==> src/rtl/dma_rd_desc_split_pkg.sv <==
// Package: dma_rd_desc_split_pkg
// Purpose : Shared widths, constants and state encoding for the DMA read
//           descriptor splitter and its chunk-size helper.
// Contents:
//   DDR_AXI_ADDR_WIDTH   default byte address width
//   DDR_LEN_WIDTH        default byte length width
//   DDR_AXIS_DATA_WIDTH  default stream data width
//   DMA_4K_BYTES         size of the address window a descriptor may not cross
//   split_state_t        IDLE=0, ISSUE=1, WAIT=2
package dma_rd_desc_split_pkg;

  localparam int DDR_AXI_ADDR_WIDTH  = 32;
  localparam int DDR_LEN_WIDTH       = 32;
  localparam int DDR_AXIS_DATA_WIDTH = 64;
  localparam int DMA_4K_BYTES        = 4096;

  typedef enum logic [1:0] {
    IDLE  = 2'd0,
    ISSUE = 2'd1,
    WAIT  = 2'd2
  } split_state_t;

endpackage

==> src/rtl/dma_chunk_calc.sv <==
// Module : dma_chunk_calc
// Purpose: Combinational size of the next chunk to issue: the smaller of the
//          remaining bytes and MAX_CHUNK and, when the optional feature is
//          built in, the distance to the next 4 KB address boundary.
// Config : `DMA_SPLIT_4K_EN defined -> chunks never cross a 4 KB boundary.
//          `DMA_SPLIT_4K_EN undefined -> boundaries are ignored.
// Ports  :
//   cur_addr  in   ADDR_W  current chunk start byte address
//   rem       in   LEN_W   bytes still to be requested
//   chunk     out  LEN_W   size of the next descriptor
import dma_rd_desc_split_pkg::*;

module dma_chunk_calc #(
  parameter int ADDR_W    = DDR_AXI_ADDR_WIDTH,
  parameter int LEN_W     = DDR_LEN_WIDTH,
  parameter int MAX_CHUNK = DMA_4K_BYTES
) (
  input  logic [ADDR_W-1:0] cur_addr,
  input  logic [LEN_W-1:0]  rem,
  output logic [LEN_W-1:0]  chunk
);

  localparam logic [LEN_W-1:0] MAX_LEN = LEN_W'(MAX_CHUNK);

  logic [LEN_W-1:0] cap;

`ifdef DMA_SPLIT_4K_EN
  // Distance to the next boundary is 1..4096, so it needs 13 bits; an aligned
  // address gives the full 4096.
  logic [12:0]      dist;
  logic [LEN_W-1:0] dist_len;
  logic             unused_addr_hi;

  assign dist           = 13'(DMA_4K_BYTES) - {1'b0, cur_addr[11:0]};
  assign dist_len       = LEN_W'(dist);
  assign unused_addr_hi = ^cur_addr[ADDR_W-1:12];
  assign cap            = (dist_len < MAX_LEN) ? dist_len : MAX_LEN;
`else
  logic unused_addr;

  assign unused_addr = ^cur_addr;
  assign cap         = MAX_LEN;
`endif

  // chunk never exceeds rem, which keeps the remaining count from underflowing.
  assign chunk = (rem < cap) ? rem : cap;

endmodule

==> src/rtl/dma_rd_desc_split.sv <==
// Module : dma_rd_desc_split
// Purpose: Takes one large read request, issues it to the DMA read controller
//          as a sequence of chunk descriptors (one at a time, each after the
//          previous chunk's tlast) and merges the returned chunk streams into
//          one client stream carrying a single tlast.
// Config : `DMA_SPLIT_4K_EN (handled inside dma_chunk_calc) keeps every chunk
//          inside a 4 KB window.
// Ports  :
//   clk, rstn       clock, synchronous active-low reset
//   s_desc_*        client request (addr, len, valid) / ready high in IDLE
//   s_rd_*          merged data to client, registered, 1-cycle latency
//   m_desc_*        chunk descriptor to read controller, 1-cycle valid pulse
//   m_rd_*          chunk data from read controller, no backpressure
//   busy            high whenever a request is in progress
import dma_rd_desc_split_pkg::*;

module dma_rd_desc_split #(
  parameter int ADDR_W    = DDR_AXI_ADDR_WIDTH,
  parameter int LEN_W     = DDR_LEN_WIDTH,
  parameter int DATA_W    = DDR_AXIS_DATA_WIDTH,
  parameter int MAX_CHUNK = DMA_4K_BYTES
) (
  input  logic              clk,
  input  logic              rstn,
  input  logic [ADDR_W-1:0] s_desc_addr,
  input  logic [LEN_W-1:0]  s_desc_len,
  input  logic              s_desc_valid,
  output logic              s_desc_ready,
  output logic [DATA_W-1:0] s_rd_tdata,
  output logic              s_rd_tvalid,
  output logic              s_rd_tlast,
  output logic [ADDR_W-1:0] m_desc_addr,
  output logic [LEN_W-1:0]  m_desc_len,
  output logic              m_desc_valid,
  input  logic [DATA_W-1:0] m_rd_tdata,
  input  logic              m_rd_tvalid,
  input  logic              m_rd_tlast,
  output logic              busy
);

  split_state_t     state, state_nxt;
  logic [ADDR_W-1:0] cur_addr;
  logic [LEN_W-1:0]  rem;
  logic [LEN_W-1:0]  chunk;
  logic              last_chunk;
  logic              in_wait;

  dma_chunk_calc #(
    .ADDR_W    (ADDR_W),
    .LEN_W     (LEN_W),
    .MAX_CHUNK (MAX_CHUNK)
  ) u_chunk_calc (
    .cur_addr (cur_addr),
    .rem      (rem),
    .chunk    (chunk)
  );

  assign in_wait      = (state == WAIT);
  assign s_desc_ready = (state == IDLE);
  assign busy         = (state != IDLE);

  // Next-state logic. A zero-length request is consumed in IDLE without
  // ever leaving it. After a non-final chunk we pass through ISSUE again,
  // which also gives the read controller a cycle to settle back to idle.
  always_comb begin
    state_nxt = state;
    case (state)
      IDLE:    if (s_desc_valid && (s_desc_len != '0)) state_nxt = ISSUE;
      ISSUE:   state_nxt = WAIT;
      WAIT:    if (m_rd_tvalid && m_rd_tlast) state_nxt = last_chunk ? IDLE : ISSUE;
      default: state_nxt = IDLE;
    endcase
  end

  // State, request bookkeeping, descriptor outputs and the registered data
  // path. Beats arriving outside WAIT are dropped, and tlast is only passed
  // through on the final chunk so the client sees exactly one.
  always_ff @(posedge clk) begin
    if (!rstn) begin
      state        <= IDLE;
      cur_addr     <= '0;
      rem          <= '0;
      last_chunk   <= 1'b0;
      m_desc_addr  <= '0;
      m_desc_len   <= '0;
      m_desc_valid <= 1'b0;
      s_rd_tdata   <= '0;
      s_rd_tvalid  <= 1'b0;
      s_rd_tlast   <= 1'b0;
    end else begin
      state        <= state_nxt;
      m_desc_valid <= 1'b0;
      case (state)
        IDLE: begin
          if (s_desc_valid) begin
            cur_addr <= s_desc_addr;
            rem      <= s_desc_len;
          end
        end
        ISSUE: begin
          m_desc_addr  <= cur_addr;
          m_desc_len   <= chunk;
          m_desc_valid <= 1'b1;
          cur_addr     <= cur_addr + ADDR_W'(chunk);
          rem          <= rem - chunk;
          last_chunk   <= (rem == chunk);
        end
        default: ;
      endcase
      s_rd_tvalid <= m_rd_tvalid && in_wait;
      s_rd_tlast  <= m_rd_tvalid && m_rd_tlast && last_chunk && in_wait;
      if (m_rd_tvalid && in_wait) s_rd_tdata <= m_rd_tdata;
    end
  end

endmodule

==> config.mk <==
export PLATFORM = ihp-sg13g2
export DESIGN_NAME = dma_rd_desc_split
export DESIGN_NICKNAME = d
export VERILOG_FILES = /design/src/rtl/dma_rd_desc_split_pkg.sv /design/src/rtl/dma_chunk_calc.sv /design/src/rtl/dma_rd_desc_split.sv
export SDC_FILE = /design/constraint.sdc
export NUM_CORES = 1
export LEC_CHECK = 0
export ABC_CLOCK_PERIOD_IN_PS = 4790
export BUFFER_PORTS_ARGS = -buffer_cell sg13g2_buf_2
export CAP_MARGIN = 10
export CORE_ASPECT_RATIO = 2
export CORE_MARGIN = 25
export CORE_UTILIZATION = 35
export CTS_CLUSTER_DIAMETER = 100
export DETAILED_ROUTE_END_ITERATION = 8
export PLACE_DENSITY = 0.53
export SKIP_CTS_REPAIR_TIMING = 1
export SYNTH_ARGS = -nofsm -noshare
export SYNTH_HDL_FRONTEND = slang
export SYNTH_SLANG_ARGS = --single-unit
==> constraint.sdc <==
create_clock -name clk -period 4.79 [get_ports clk]
set_input_delay 0.479 -clock clk [delete_from_list [all_inputs] [get_ports clk]]
set_output_delay 0.479 -clock clk [all_outputs]
set_load 0.02 [all_outputs]
==> results of run 1 <==
-- logic make-up (layout without fill, tap and decap cells) --
kind of cell / count (synthesis) / in the layout / share of synthesized area, %
simple gates: 422 / 422 / 20.97
buf+inv: 156 / 443 / 7.198
xor+xnor: 25 / 25 / 2.059
other cells: 2 / 198 / 0.08238
mux: 69 / 69 / 7.105
flops: 179 / 179 / 49.77
compound gates: 224 / 224 / 12.82
-- area by class of cell --
cell class              count  share of cell area [%]
clock buffers              49                   9.576
clock inverters            13                  0.3049
inverters                  39                  0.9146
multi-input cells         740                   32.61
flip-flops and latches    179                   37.78
tie cells                 198                   6.191
repair buffers            342                   12.62
-- through the flow --
step | cells | cell area, µm² | hold slack (ns) | util, %
floorplan | 1273 | 19040 | 0.2651 | -
global placement | 1498 | 20920 | 0.2836 | 42.22
detailed placement | 1498 | 20920 | 0.2874 | 42.22
CTS | 1560 | 23210 | 0.2921 | 46.85
global route | 1560 | 23210 | 0.3100 | 46.85
finish | 1560 | 23210 | 0.2918 | 46.85
-- critical path, cell delays in order, from the launching register on --
cell             delay, ns
sg13g2_dfrbpq_1       0.22
sg13g2_nor4_2         0.23
sg13g2_nand3_1        0.34
sg13g2_or3_1          0.31
sg13g2_nor4_1         0.27
sg13g2_nand4_1        0.16
sg13g2_o21ai_1        0.40
sg13g2_nand3_1        0.45
sg13g2_nor3_2         0.15
sg13g2_xnor2_1        0.09
sg13g2_a221oi_1       0.11
-- sequential cells by signal, summed over array words and instances, names as in the netlist --
signal,count
m_desc_addr,32
cur_addr,32
s_rd_tdata,64
s_rd_tlast,1
m_desc_valid,1
s_rd_tvalid,1
state,2
last_chunk,1
rem,32
m_desc_len,13
-- routing by layer --
layer	track usage, %	share of wire (%)
Metal5	0	0
Metal4	0	2.8
Metal3	13.05	47
Metal2	18.85	50
-- layout by cell type (no fill, tap or decap), types with 11 or more instances in the layout --
cell type and n:
sg13g2_a221oi_1 29, sg13g2_tiehi 179, sg13g2_tielo 19, sg13g2_nor4_1 15
sg13g2_buf_1 96, sg13g2_o21ai_1 78, sg13g2_nor3_1 24, sg13g2_a22oi_1 21
sg13g2_dfrbpq_1 179, sg13g2_nand2_1 114, sg13g2_inv_1 52, sg13g2_nand3_1 43
sg13g2_and2_1 75, sg13g2_mux2_1 69, sg13g2_nor2_1 83, sg13g2_buf_16 49
sg13g2_xor2_1 11, sg13g2_xnor2_1 14, sg13g2_buf_2 246, sg13g2_nand4_1 14
sg13g2_a21oi_1 89
-- worst max path at each step --
stage	slack, ns	end	depth (start not counted)	startpoint
detailed placement	1.93	cur_addr[26]	10	rem[20]
CTS	1.92	cur_addr[26]	10	rem[20]
finish	1.92	cur_addr[26]	10	rem[20]
floorplan	2.81	cur_addr[29]	13	rem[27]
global route	1.56	cur_addr[26]	10	rem[20]
global placement	2.01	cur_addr[26]	10	rem[20]
-- power breakdown --
part	switching (mW)	internal, mW	total (mW)
combinational	0.302	0.190	0.492
sequential	0.0673	2.16	2.23
clock	0.578	1.49	2.07
total	0.947	3.84	4.79
==> out/qor.txt, run 1 <==
========================================================================================
Result of the run ......................................................... complete, but fails checks
Total half-perimeter wirelength after legalization and detailed placement .     37380 µm
Synthesized flop and latch total ..........................................          179
Cells taking the most area after synthesis ................................ sg13g2_dfrbpq_1 (50%), sg13g2_mux2_1 (7.1%), sg13g2_nand2_1 (4.7%)
Hold EP ...................................................................   last_chunk
Slew margin rel. ..........................................................       73.92%
Sum of internal, switching and leakage power ..............................     4.791 mW
Primary flip-flop cell chosen by synthesis mapping ........................ sg13g2_dfrbpq_1
Cell Rows .................................................................           83
Reg clk slew, reported paths ..............................................      0.02 ns
Cell Pwr Density .......................................................... 206.4 nW/µm²
Area taken by flip-flops and latches ......................................     8769 µm²
Metal2 wire length ........................................................     23180 µm
Netlist cell types ........................................................           39
GRT Total Usage ...........................................................       7.858%
Average size of a mapped cell .............................................    16.36 µm²
Max-cap violations ........................................................            0
Reg2Reg Depth .............................................................           10
Cell count after synthesis ................................................         1077
Failing checks ............................................................ max-fanout violations
Largest fanout of any net on the critical path ............................            8
Chip Height ...............................................................     367.3 µm
Fin Setup TNS .............................................................         0 ns
Summed instance area of the synthesized netlist ...........................    17620 µm²
Data arrival time of the critical path ....................................      3.02 ns
Hold Crit Class ........................................................... flip-flop to flip-flop
Final weighted congestion of routability-driven global placement ..........       0.5491
Drt drc ...................................................................            0
Core ar. ..................................................................    49550 µm²
Final worst setup slack ...................................................     1.920 ns
Number of global-route vias before repair .................................         8998
Post-synth top area share .................................................       49.77%
Synth warnings ............................................................            1
Initial core utilization ..................................................       35.57%
Post-detailed-routing wire length .........................................     46110 µm
Most instantiated cells after synthesis ................................... sg13g2_dfrbpq_1 (179), sg13g2_nand2_1 (114), sg13g2_buf_1 (95)
Worst-Margin Slew .........................................................    0.6540 ns
Hold path cells ...........................................................            2
Setup CP Type ............................................................. flip-flop to flip-flop
Area used by multi-input combinational logic ..............................     7570 µm²
Final critical-path share of the clock period .............................       59.92%
Peak clock frequency supported by timing ..................................    348.4 MHz
RSZ-0062 raised after global routing ......................................           no
Largest clock skew in the final design ....................................  0.008109 ns
CTS sink count ............................................................          179
Cell at the root of the clock tree ........................................ sg13g2_buf_16
Antenna violations before repair ..........................................            0
CTS tree ..................................................................         done
First-pass DRT Iterations .................................................            5
Leakage Power .............................................................      1775 nW
Number of buffers added by the clock tree synthesis step ..................           49
# setup viols final .......................................................            0
Cell type with the highest aggregate area in the netlist .................. sg13g2_dfrbpq_1
Buffers from clock root to sink, at most ..................................            3
Violation count after the first detailed-route iteration ..................          481
Share of post-route cells with drive strength above 1 .....................       19.68%
Number of top-level design ports ..........................................          266
Tap cell count ............................................................            0
Count of endpoints failing hold in the final timing report ................            0
Worst slack, placed .......................................................     1.928 ns
Detailed-routed wire length on Metal4 .....................................      1270 µm
Die Area ..................................................................    76650 µm²
Reg2Reg Capture Point ..................................................... cur_addr[26]
Source of the worst hold timing path ......................................   last_chunk
Input/output buffers ......................................................          246
Final Max Slew Viols ......................................................            0
Kind of end point of the critical path ....................................    flip-flop
Sequential element share of the synthesized area ..........................       49.77%
Clock network latency to the later pin of the worst-skew pair .............      0.29 ns
Maximum number of pins on one net before global-route repair ..............           17
Setup slack on the worst flop-to-flop path ................................      1.92 ns
Number of antenna cells inserted ..........................................            0
Horizontal extent of the die ..............................................     208.7 µm
Average wire per cell in the routed design ................................     29.56 µm
Via density per instance ..................................................        5.622
Post-route ant nets .......................................................            0
Critical Path Source Type .................................................    flip-flop
Count of fill cells added during filler insertion .........................         2982
Net count of the finished layout ..........................................         1682
Reg2Reg Launch Point ......................................................      rem[20]
Routed Metal3 length ......................................................     21660 µm
Required time of the worst setup path .....................................      4.94 ns
Largest voltage drop on the vdd net .......................................      7668 µV
Signed area change from the synthesized netlist to the final layout .......       31.71%
Shortest period the worst path allows .....................................     2.870 ns
First-pass GRT wire length ................................................     66660 µm
Deepest level of the CTS H-tree ...........................................            5
Number of max-fanout violations in the final report .......................            1
Total congestion overflow after global routing ............................            0
Top-count cell post-synth ................................................. sg13g2_dfrbpq_1
Count of vias placed by the detailed router ...............................         8771
========================================================================================
(Power assumes the default switching activity.)
==> run 2: changes to the inputs <==
Settings changed: ABC_CLOCK_PERIOD_IN_PS 4790 to 2400, PLACE_DENSITY 0.53 to 0.55.
Clock period 4.79 ns to 2.4 ns, I/O delays scaled along.
==> out/qor.txt, run 2 (synthesis results as in run 1) <==
========================================================================================
Result of the run ......................................................... complete, but fails checks
Failing checks ............................................................ max-fanout violations
Final weighted congestion of routability-driven global placement ..........       0.5511   +0.36%
Count of endpoints failing hold in the final timing report ................            0   unchanged
Share of post-route cells with drive strength above 1 .....................       20.45%   +0.78 points
Violation count after the first detailed-route iteration ..................          465   -3.3%
Via density per instance ..................................................        5.550   -1.3%
Max-cap violations ........................................................            0   unchanged
Crit-path cells ........................................................... or4_1 -> nand3b_1 -> buf_1 -> nor3_2 -> and4_1 -> a21o_1 -> nand4_1 -> o21ai_1 -> buf_2 -> and2_2 -> and3_2 -> mux2_1 -> nand3_1
Number of global-route vias before repair .................................         9078   +0.89%
Required time of the worst setup path .....................................      2.57 ns   -2.37 ns
Count of vias placed by the detailed router ...............................         8791   +0.23%
Instance area at placement ................................................    21080 µm²   +0.76%
Area used by multi-input combinational logic ..............................     7591 µm²   +0.29%
Core ar. ..................................................................    49550 µm²   unchanged
Net count of the finished layout ..........................................         1706   +1.4%
Number of antenna cells inserted ..........................................            0   unchanged
Largest fanout of any net on the critical path ............................            8   unchanged
CTS sink count ............................................................          179   unchanged
Final Max Slew Viols ......................................................            0   unchanged
Chip Height ...............................................................     367.3 µm   unchanged
First-pass DRT Iterations .................................................            4   -1
Clock network latency to the later pin of the worst-skew pair .............      0.31 ns   +0.02 ns
Cell at the root of the clock tree ........................................ sg13g2_buf_16
Largest clock skew in the final design ....................................   0.02881 ns   +0.02070 ns
GR Layer Usage Metal2 .....................................................       19.93%   +1.1 points
Total congestion overflow after global routing ............................            0   unchanged
Total half-perimeter wirelength after legalization and detailed placement .     37880 µm   +1.3%
Hold Crit Class ........................................................... input pin to flip-flop
Most common library cell in the layout ignoring fill and taps ............. sg13g2_buf_2
CTS tree ..................................................................         done
Final critical-path share of the clock period .............................       94.56%   +35 points
Cell Rows .................................................................           83   unchanged
Kind of end point of the critical path ....................................    flip-flop
Number of top-level design ports ..........................................          266   unchanged
Tap cell count ............................................................            0   unchanged
Antenna violations before repair ..........................................            0   unchanged
Setup CP Type ............................................................. flip-flop to flip-flop
Slew margin rel. ..........................................................       84.57%   +11 points
Post-route cell area ......................................................    23430 µm²   +0.96%
Post-detailed-routing wire length .........................................     46280 µm   +0.37%
Sum of internal, switching and leakage power ..............................     9.584 mW   +100%
Leakage Power .............................................................      1761 nW   -0.78%
Area taken by flip-flops and latches ......................................     8769 µm²   unchanged
Metal3 usage ..............................................................       12.52%   -0.53 points
Stage delay of the slowest cell on the critical path ......................      0.28 ns   -0.17 ns
Buffers from clock root to sink, at most ..................................            3   unchanged
Number of buffers added by the clock tree synthesis step ..................           49   unchanged
Metal4 Resource Use GR ....................................................    0.005587%   +0.0056 points
Number of max-fanout violations in the final report .......................            1   unchanged
# setup viols final .......................................................            0   unchanged
GRT Total Usage ...........................................................       7.955%   +0.097 points
Largest register by flop count ............................................   s_rd_tdata
Peak clock frequency supported by timing ..................................    440.6 MHz   +26%
Data arrival time of the critical path ....................................      2.44 ns   -0.58 ns
Cell Pwr Density .......................................................... 409.0 nW/µm²   +98%
Fin Setup TNS .............................................................         0 ns   unchanged
Routed Metal3 length ......................................................     21020 µm   -3.0%
Max FFs per register ......................................................           64   unchanged
Worst-Margin Slew .........................................................    0.3869 ns   -0.2671 ns
Library cell contributing the largest single delay on the critical path ... sg13g2_nand3b_1
Die Area ..................................................................    76650 µm²   unchanged
Post-route ant nets .......................................................            0   unchanged
Reg clk slew, reported paths ..............................................      0.02 ns   about the same
Global routing's busiest layer ............................................       Metal2
Input/output buffers ......................................................          246   unchanged
Initial core utilization ..................................................       35.57%   unchanged
Horizontal extent of the die ..............................................     208.7 µm   unchanged
First-pass GRT wire length ................................................     67850 µm   +1.8%
Core utilization of the finished layout ...................................       47.30%   +0.45 points
Count of fill cells added during filler insertion .........................         2986   +0.13%
Deepest level of the CTS H-tree ...........................................            5   unchanged
Shortest period the worst path allows .....................................     2.269 ns   -0.6005 ns
Signed area change from the synthesized netlist to the final layout .......       32.98%
RSZ-0062 raised after global routing ......................................           no
Average wire per cell in the routed design ................................     29.21 µm   -1.2%
Maximum number of pins on one net before global-route repair ..............           17   unchanged
Largest voltage drop on the vdd net .......................................      5457 µV   -29%
Critical Path Source Type .................................................    flip-flop
Drt drc ...................................................................            0   unchanged
Detailed-routed wire length on Metal4 .....................................      1412 µm   +11%
Commonest non-fill, non-tap cells in the layout ........................... sg13g2_buf_2 (261), sg13g2_dfrbpq_1 (179), sg13g2_tiehi (179)
Metal2 wire length ........................................................     23840 µm   +2.9%
========================================================================================
[run 2: cell types whose count changed in the layout (fill, tap and decap cells not counted)]
cell,change
sg13g2_buf_2,+15
sg13g2_nor4_1,-2
sg13g2_buf_1,+9
sg13g2_nor4_2,+2
[run 2: power breakdown]
part	switching, mW	internal [mW]	total [mW]
logic	0.604	0.393	0.997
registers	0.137	4.32	4.45
clock network	1.16	2.97	4.13
total	1.90	7.68	9.58
[run 2: area by class of cell]
| type | instances | share of cell area, % |
|---|---|---|
| tie cells | 198 | 6.132 |
| multi-input cells | 740 | 32.40 |
| flip-flops and latches | 179 | 37.42 |
| clock buffers | 49 | 9.485 |
| inverters | 39 | 0.9059 |
| repair buffers | 366 | 13.36 |
| clock inverters | 13 | 0.3020 |
[run 2: final timing paths]
check,startpoint,end,slack (ns),cells past startpoint
worst max register to register,rem[27],cur_addr[29],0.13,13
worst min-delay path,m_rd_tvalid,s_rd_tlast,0.13,3
worst min register to register,m_desc_addr[24],m_desc_addr[24],0.29,2
worst max-delay path,rem[27],cur_addr[29],0.13,13
[run 2: metrics by stage]
| step | worst slack, ns | hold WS, ns | instances |
|---|---|---|---|
| global placement | 0.1320 | 0.2871 | 1517 |
| finish | 0.1305 | 0.1322 | 1584 |
| detailed placement | 0.06803 | 0.2856 | 1517 |
| global route | 0.001096 | 0.03983 | 1584 |
| CTS | 0.07382 | 0.1031 | 1579 |
| floorplan | 0.4176 | 0.2651 | 1273 |
[run 2: critical path, delay by kind of cell (launching register included)]
kind            cells  cell delay (ns)
buf+inv             2             0.30
flops               1             0.21
compound gates      2             0.20
mux                 1             0.16
simple gates        8             1.28
[run 2: layer usage]
metal	part of all wire (%)	vias to the layer above
Metal2	52	3953
Metal3	45	190
Metal5	0.0065	-
Metal1	-	4646
Metal4	3.1	2
==> run 3: changes to the inputs <==
==> constraint.sdc (replaced) <==
create_clock -name clk -period 2.4 [get_ports clk]
set_input_delay 0.48 -clock clk [delete_from_list [all_inputs] [get_ports clk]]
set_output_delay 0.48 -clock clk [all_outputs]
set_load 0.02 [all_outputs]
==> out/qor.txt, run 3 (synthesis results as in run 1) <==
========================================================================================
Initial core utilization ..................................................       35.57%   unchanged
Largest clock skew in the final design ....................................  0.008338 ns   -0.02047 ns
Setup slack on the worst flop-to-flop path ................................      0.17 ns   +0.04 ns
Average wire per cell in the routed design ................................     29.50 µm   +0.97%
Reg2Reg Capture Point ..................................................... cur_addr[26]
Number of max-fanout violations in the final report .......................            1   unchanged
Deepest level of the CTS H-tree ...........................................            5   unchanged
Clock network latency to the later pin of the worst-skew pair .............      0.30 ns   about the same
Start point of the critical path ..........................................      rem[27]
Final Max Slew Viols ......................................................            0   unchanged
Horizontal extent of the die ..............................................     208.7 µm   unchanged
Reg clk slew, reported paths ..............................................      0.02 ns   about the same
Cell Pwr Density .......................................................... 408.9 nW/µm²   about the same
Drt drc ...................................................................            0   unchanged
Shortest period the worst path allows .....................................     2.227 ns   -0.04211 ns
Cell at the root of the clock tree ........................................ sg13g2_buf_16
First-pass DRT Iterations .................................................            5   +1
Crit-path cells ........................................................... or4_1 -> nand3b_1 -> buf_1 -> nor3_2 -> and4_1 -> a21o_1 -> nand4_1 -> o21ai_1 -> buf_2 -> nand3_1 -> buf_2 -> nor3_2 -> xnor2_1 -> a221oi_1
Failing checks ............................................................ max-fanout violations
Reg2Reg Depth .............................................................           14   +1
Post-detailed-routing wire length .........................................     46610 µm   +0.72%
Min Hold Slack ............................................................    0.2927 ns   +0.1605 ns
Number of global-route vias before repair .................................         9089   +0.12%
Tap cell count ............................................................            0   unchanged
Critical Path Source Type .................................................    flip-flop
Critical path destination ................................................. cur_addr[26]
Commonest non-fill, non-tap cells in the layout ........................... sg13g2_buf_2 (258), sg13g2_dfrbpq_1 (179), sg13g2_tiehi (179)
Input/output buffers ......................................................          246   unchanged
# setup viols final .......................................................            0   unchanged
Most common library cell in the layout ignoring fill and taps ............. sg13g2_buf_2
Core utilization of the finished layout ...................................       47.38%   +0.081 points
Total congestion overflow after global routing ............................            0   unchanged
Count of vias placed by the detailed router ...............................         8869   +0.89%
Violation count after the first detailed-route iteration ..................          481   +3.4%
Slew margin rel. ..........................................................       82.83%   -1.7 points
Cell Rows .................................................................           83   unchanged
Number of antenna cells inserted ..........................................            0   unchanged
GRT Total Usage ...........................................................       7.954%   about the same
Fin Setup TNS .............................................................         0 ns   unchanged
Net count of the finished layout ..........................................         1702   -0.23%
Library cell contributing the largest single delay on the critical path ... sg13g2_nand3b_1
Peak clock frequency supported by timing ..................................    449.0 MHz   +1.9%
Signed area change from the synthesized netlist to the final layout .......       33.21%
Die Area ..................................................................    76650 µm²   unchanged
Largest register by flop count ............................................   s_rd_tdata
Required time of the worst setup path .....................................      2.55 ns   -0.02 ns
Count of fill cells added during filler insertion .........................         2995   +0.30%
Data arrival time of the critical path ....................................      2.38 ns   -0.06 ns
Buffers from clock root to sink, at most ..................................            3   unchanged
Maximum number of pins on one net before global-route repair ..............           17   unchanged
Chip Height ...............................................................     367.3 µm   unchanged
CTS sink count ............................................................          179   unchanged
Result of the run ......................................................... complete, but fails checks
Count of endpoints failing hold in the final timing report ................            0   unchanged
RSZ-0062 raised after global routing ......................................           no
Total half-perimeter wirelength after legalization and detailed placement .     38190 µm   +0.82%
Core ar. ..................................................................    49550 µm²   unchanged
Worst-Margin Slew .........................................................    0.4306 ns   +0.04368 ns
First-pass GRT wire length ................................................     67640 µm   -0.31%
Hold Crit Class ........................................................... flip-flop to flip-flop
Via density per instance ..................................................        5.613   +1.1%
Final critical-path share of the clock period .............................       92.81%   -1.8 points
Antenna violations before repair ..........................................            0   unchanged
Final weighted congestion of routability-driven global placement ..........       0.5505   -0.11%
Kind of end point of the critical path ....................................    flip-flop
Share of post-route cells with drive strength above 1 .....................       20.89%   +0.43 points
Stage delay of the slowest cell on the critical path ......................      0.26 ns   -0.02 ns
Largest voltage drop on the vdd net .......................................      6017 µV   +10%
Max-cap violations ........................................................            0   unchanged
CTS tree ..................................................................         done
Post-route ant nets .......................................................            0   unchanged
Area used by multi-input combinational logic ..............................     7591 µm²   unchanged
Largest fanout of any net on the critical path ............................            8   unchanged
Area taken by flip-flops and latches ......................................     8769 µm²   unchanged
Max FFs per register ......................................................           64   unchanged
Reg2Reg Launch Point ......................................................      rem[27]
Leakage Power .............................................................      1760 nW   about the same
Number of top-level design ports ..........................................          266   unchanged
Number of buffers added by the clock tree synthesis step ..................           49   unchanged
Setup CP Type ............................................................. flip-flop to flip-flop
========================================================================================
-- run 3: worst max-delay path: cells and delay by family, from the launching register on --
kind                   cells  cell delay, ns
AO/OA/AOI/OAI              3            0.32
XOR/XNOR                   1            0.08
buffers and inverters      3            0.42
flip-flops                 1            0.21
AND/OR/NAND/NOR            7            1.06
-- run 3: report_power, final --
group | internal [mW] | switching (mW) | total [mW]
clock network | 2.97 | 1.15 | 4.13
logic | 0.402 | 0.615 | 1.02
registers | 4.32 | 0.137 | 4.45
-- run 3: routing by layer --
layer   GRT usage (%)  part of all wire [%]  vias to the layer above  wire (µm)
Metal1              -                     -                     4641          -
Metal2          19.42                    51                     4031      23630
Metal3          12.83                    46                      197      21570
Metal4         0.1341                   3.0                        0       1411
Metal5              0                     0                        -          0
-- run 3: layout make-up --
| class | count | area share [%] |
|---|---|---|
| Timing Repair Buffer | 362 | 13.50 |
| Clock inverter | 13 | 0.3015 |
| Clock buffer | 49 | 9.469 |
| Sequential cell | 179 | 37.36 |
| Tie cell | 198 | 6.122 |
| Multi-Input combinational cell | 740 | 32.34 |
| Inverter | 39 | 0.9044 |
-- run 3: how the worst min path moves through the flow --
| stage | startpoint | endpoint | slack (ns) | cells after the start |
|---|---|---|---|---|
| 3_3_place_gp | m_desc_addr[23] | m_desc_addr[23] | 0.29 | 2 |
| 2_1_floorplan | last_chunk | s_rd_tlast | 0.27 | 2 |
| 6_report | m_desc_len[2] | m_desc_len[2] | 0.29 | 2 |
| 3_5_place_dp | m_desc_addr[28] | m_desc_addr[28] | 0.29 | 2 |
| 4_1_cts | m_desc_addr[28] | m_desc_addr[28] | 0.30 | 2 |
| 5_1_grt | m_desc_addr[11] | m_desc_addr[11] | 0.31 | 2 |
-- run 3: per-stage QoR --
step,cells,worst slack (ns),total power [mW],area (µm²)
6_report,1580,0.1726,9.597,23470
5_1_grt,1580,0.01573,9.902,23470
4_1_cts,1576,0.09788,9.640,23420
3_5_place_dp,1514,0.1086,5.488,21120
3_3_place_gp,1514,0.1392,5.477,21120
2_1_floorplan,1273,0.4176,5.117,19040
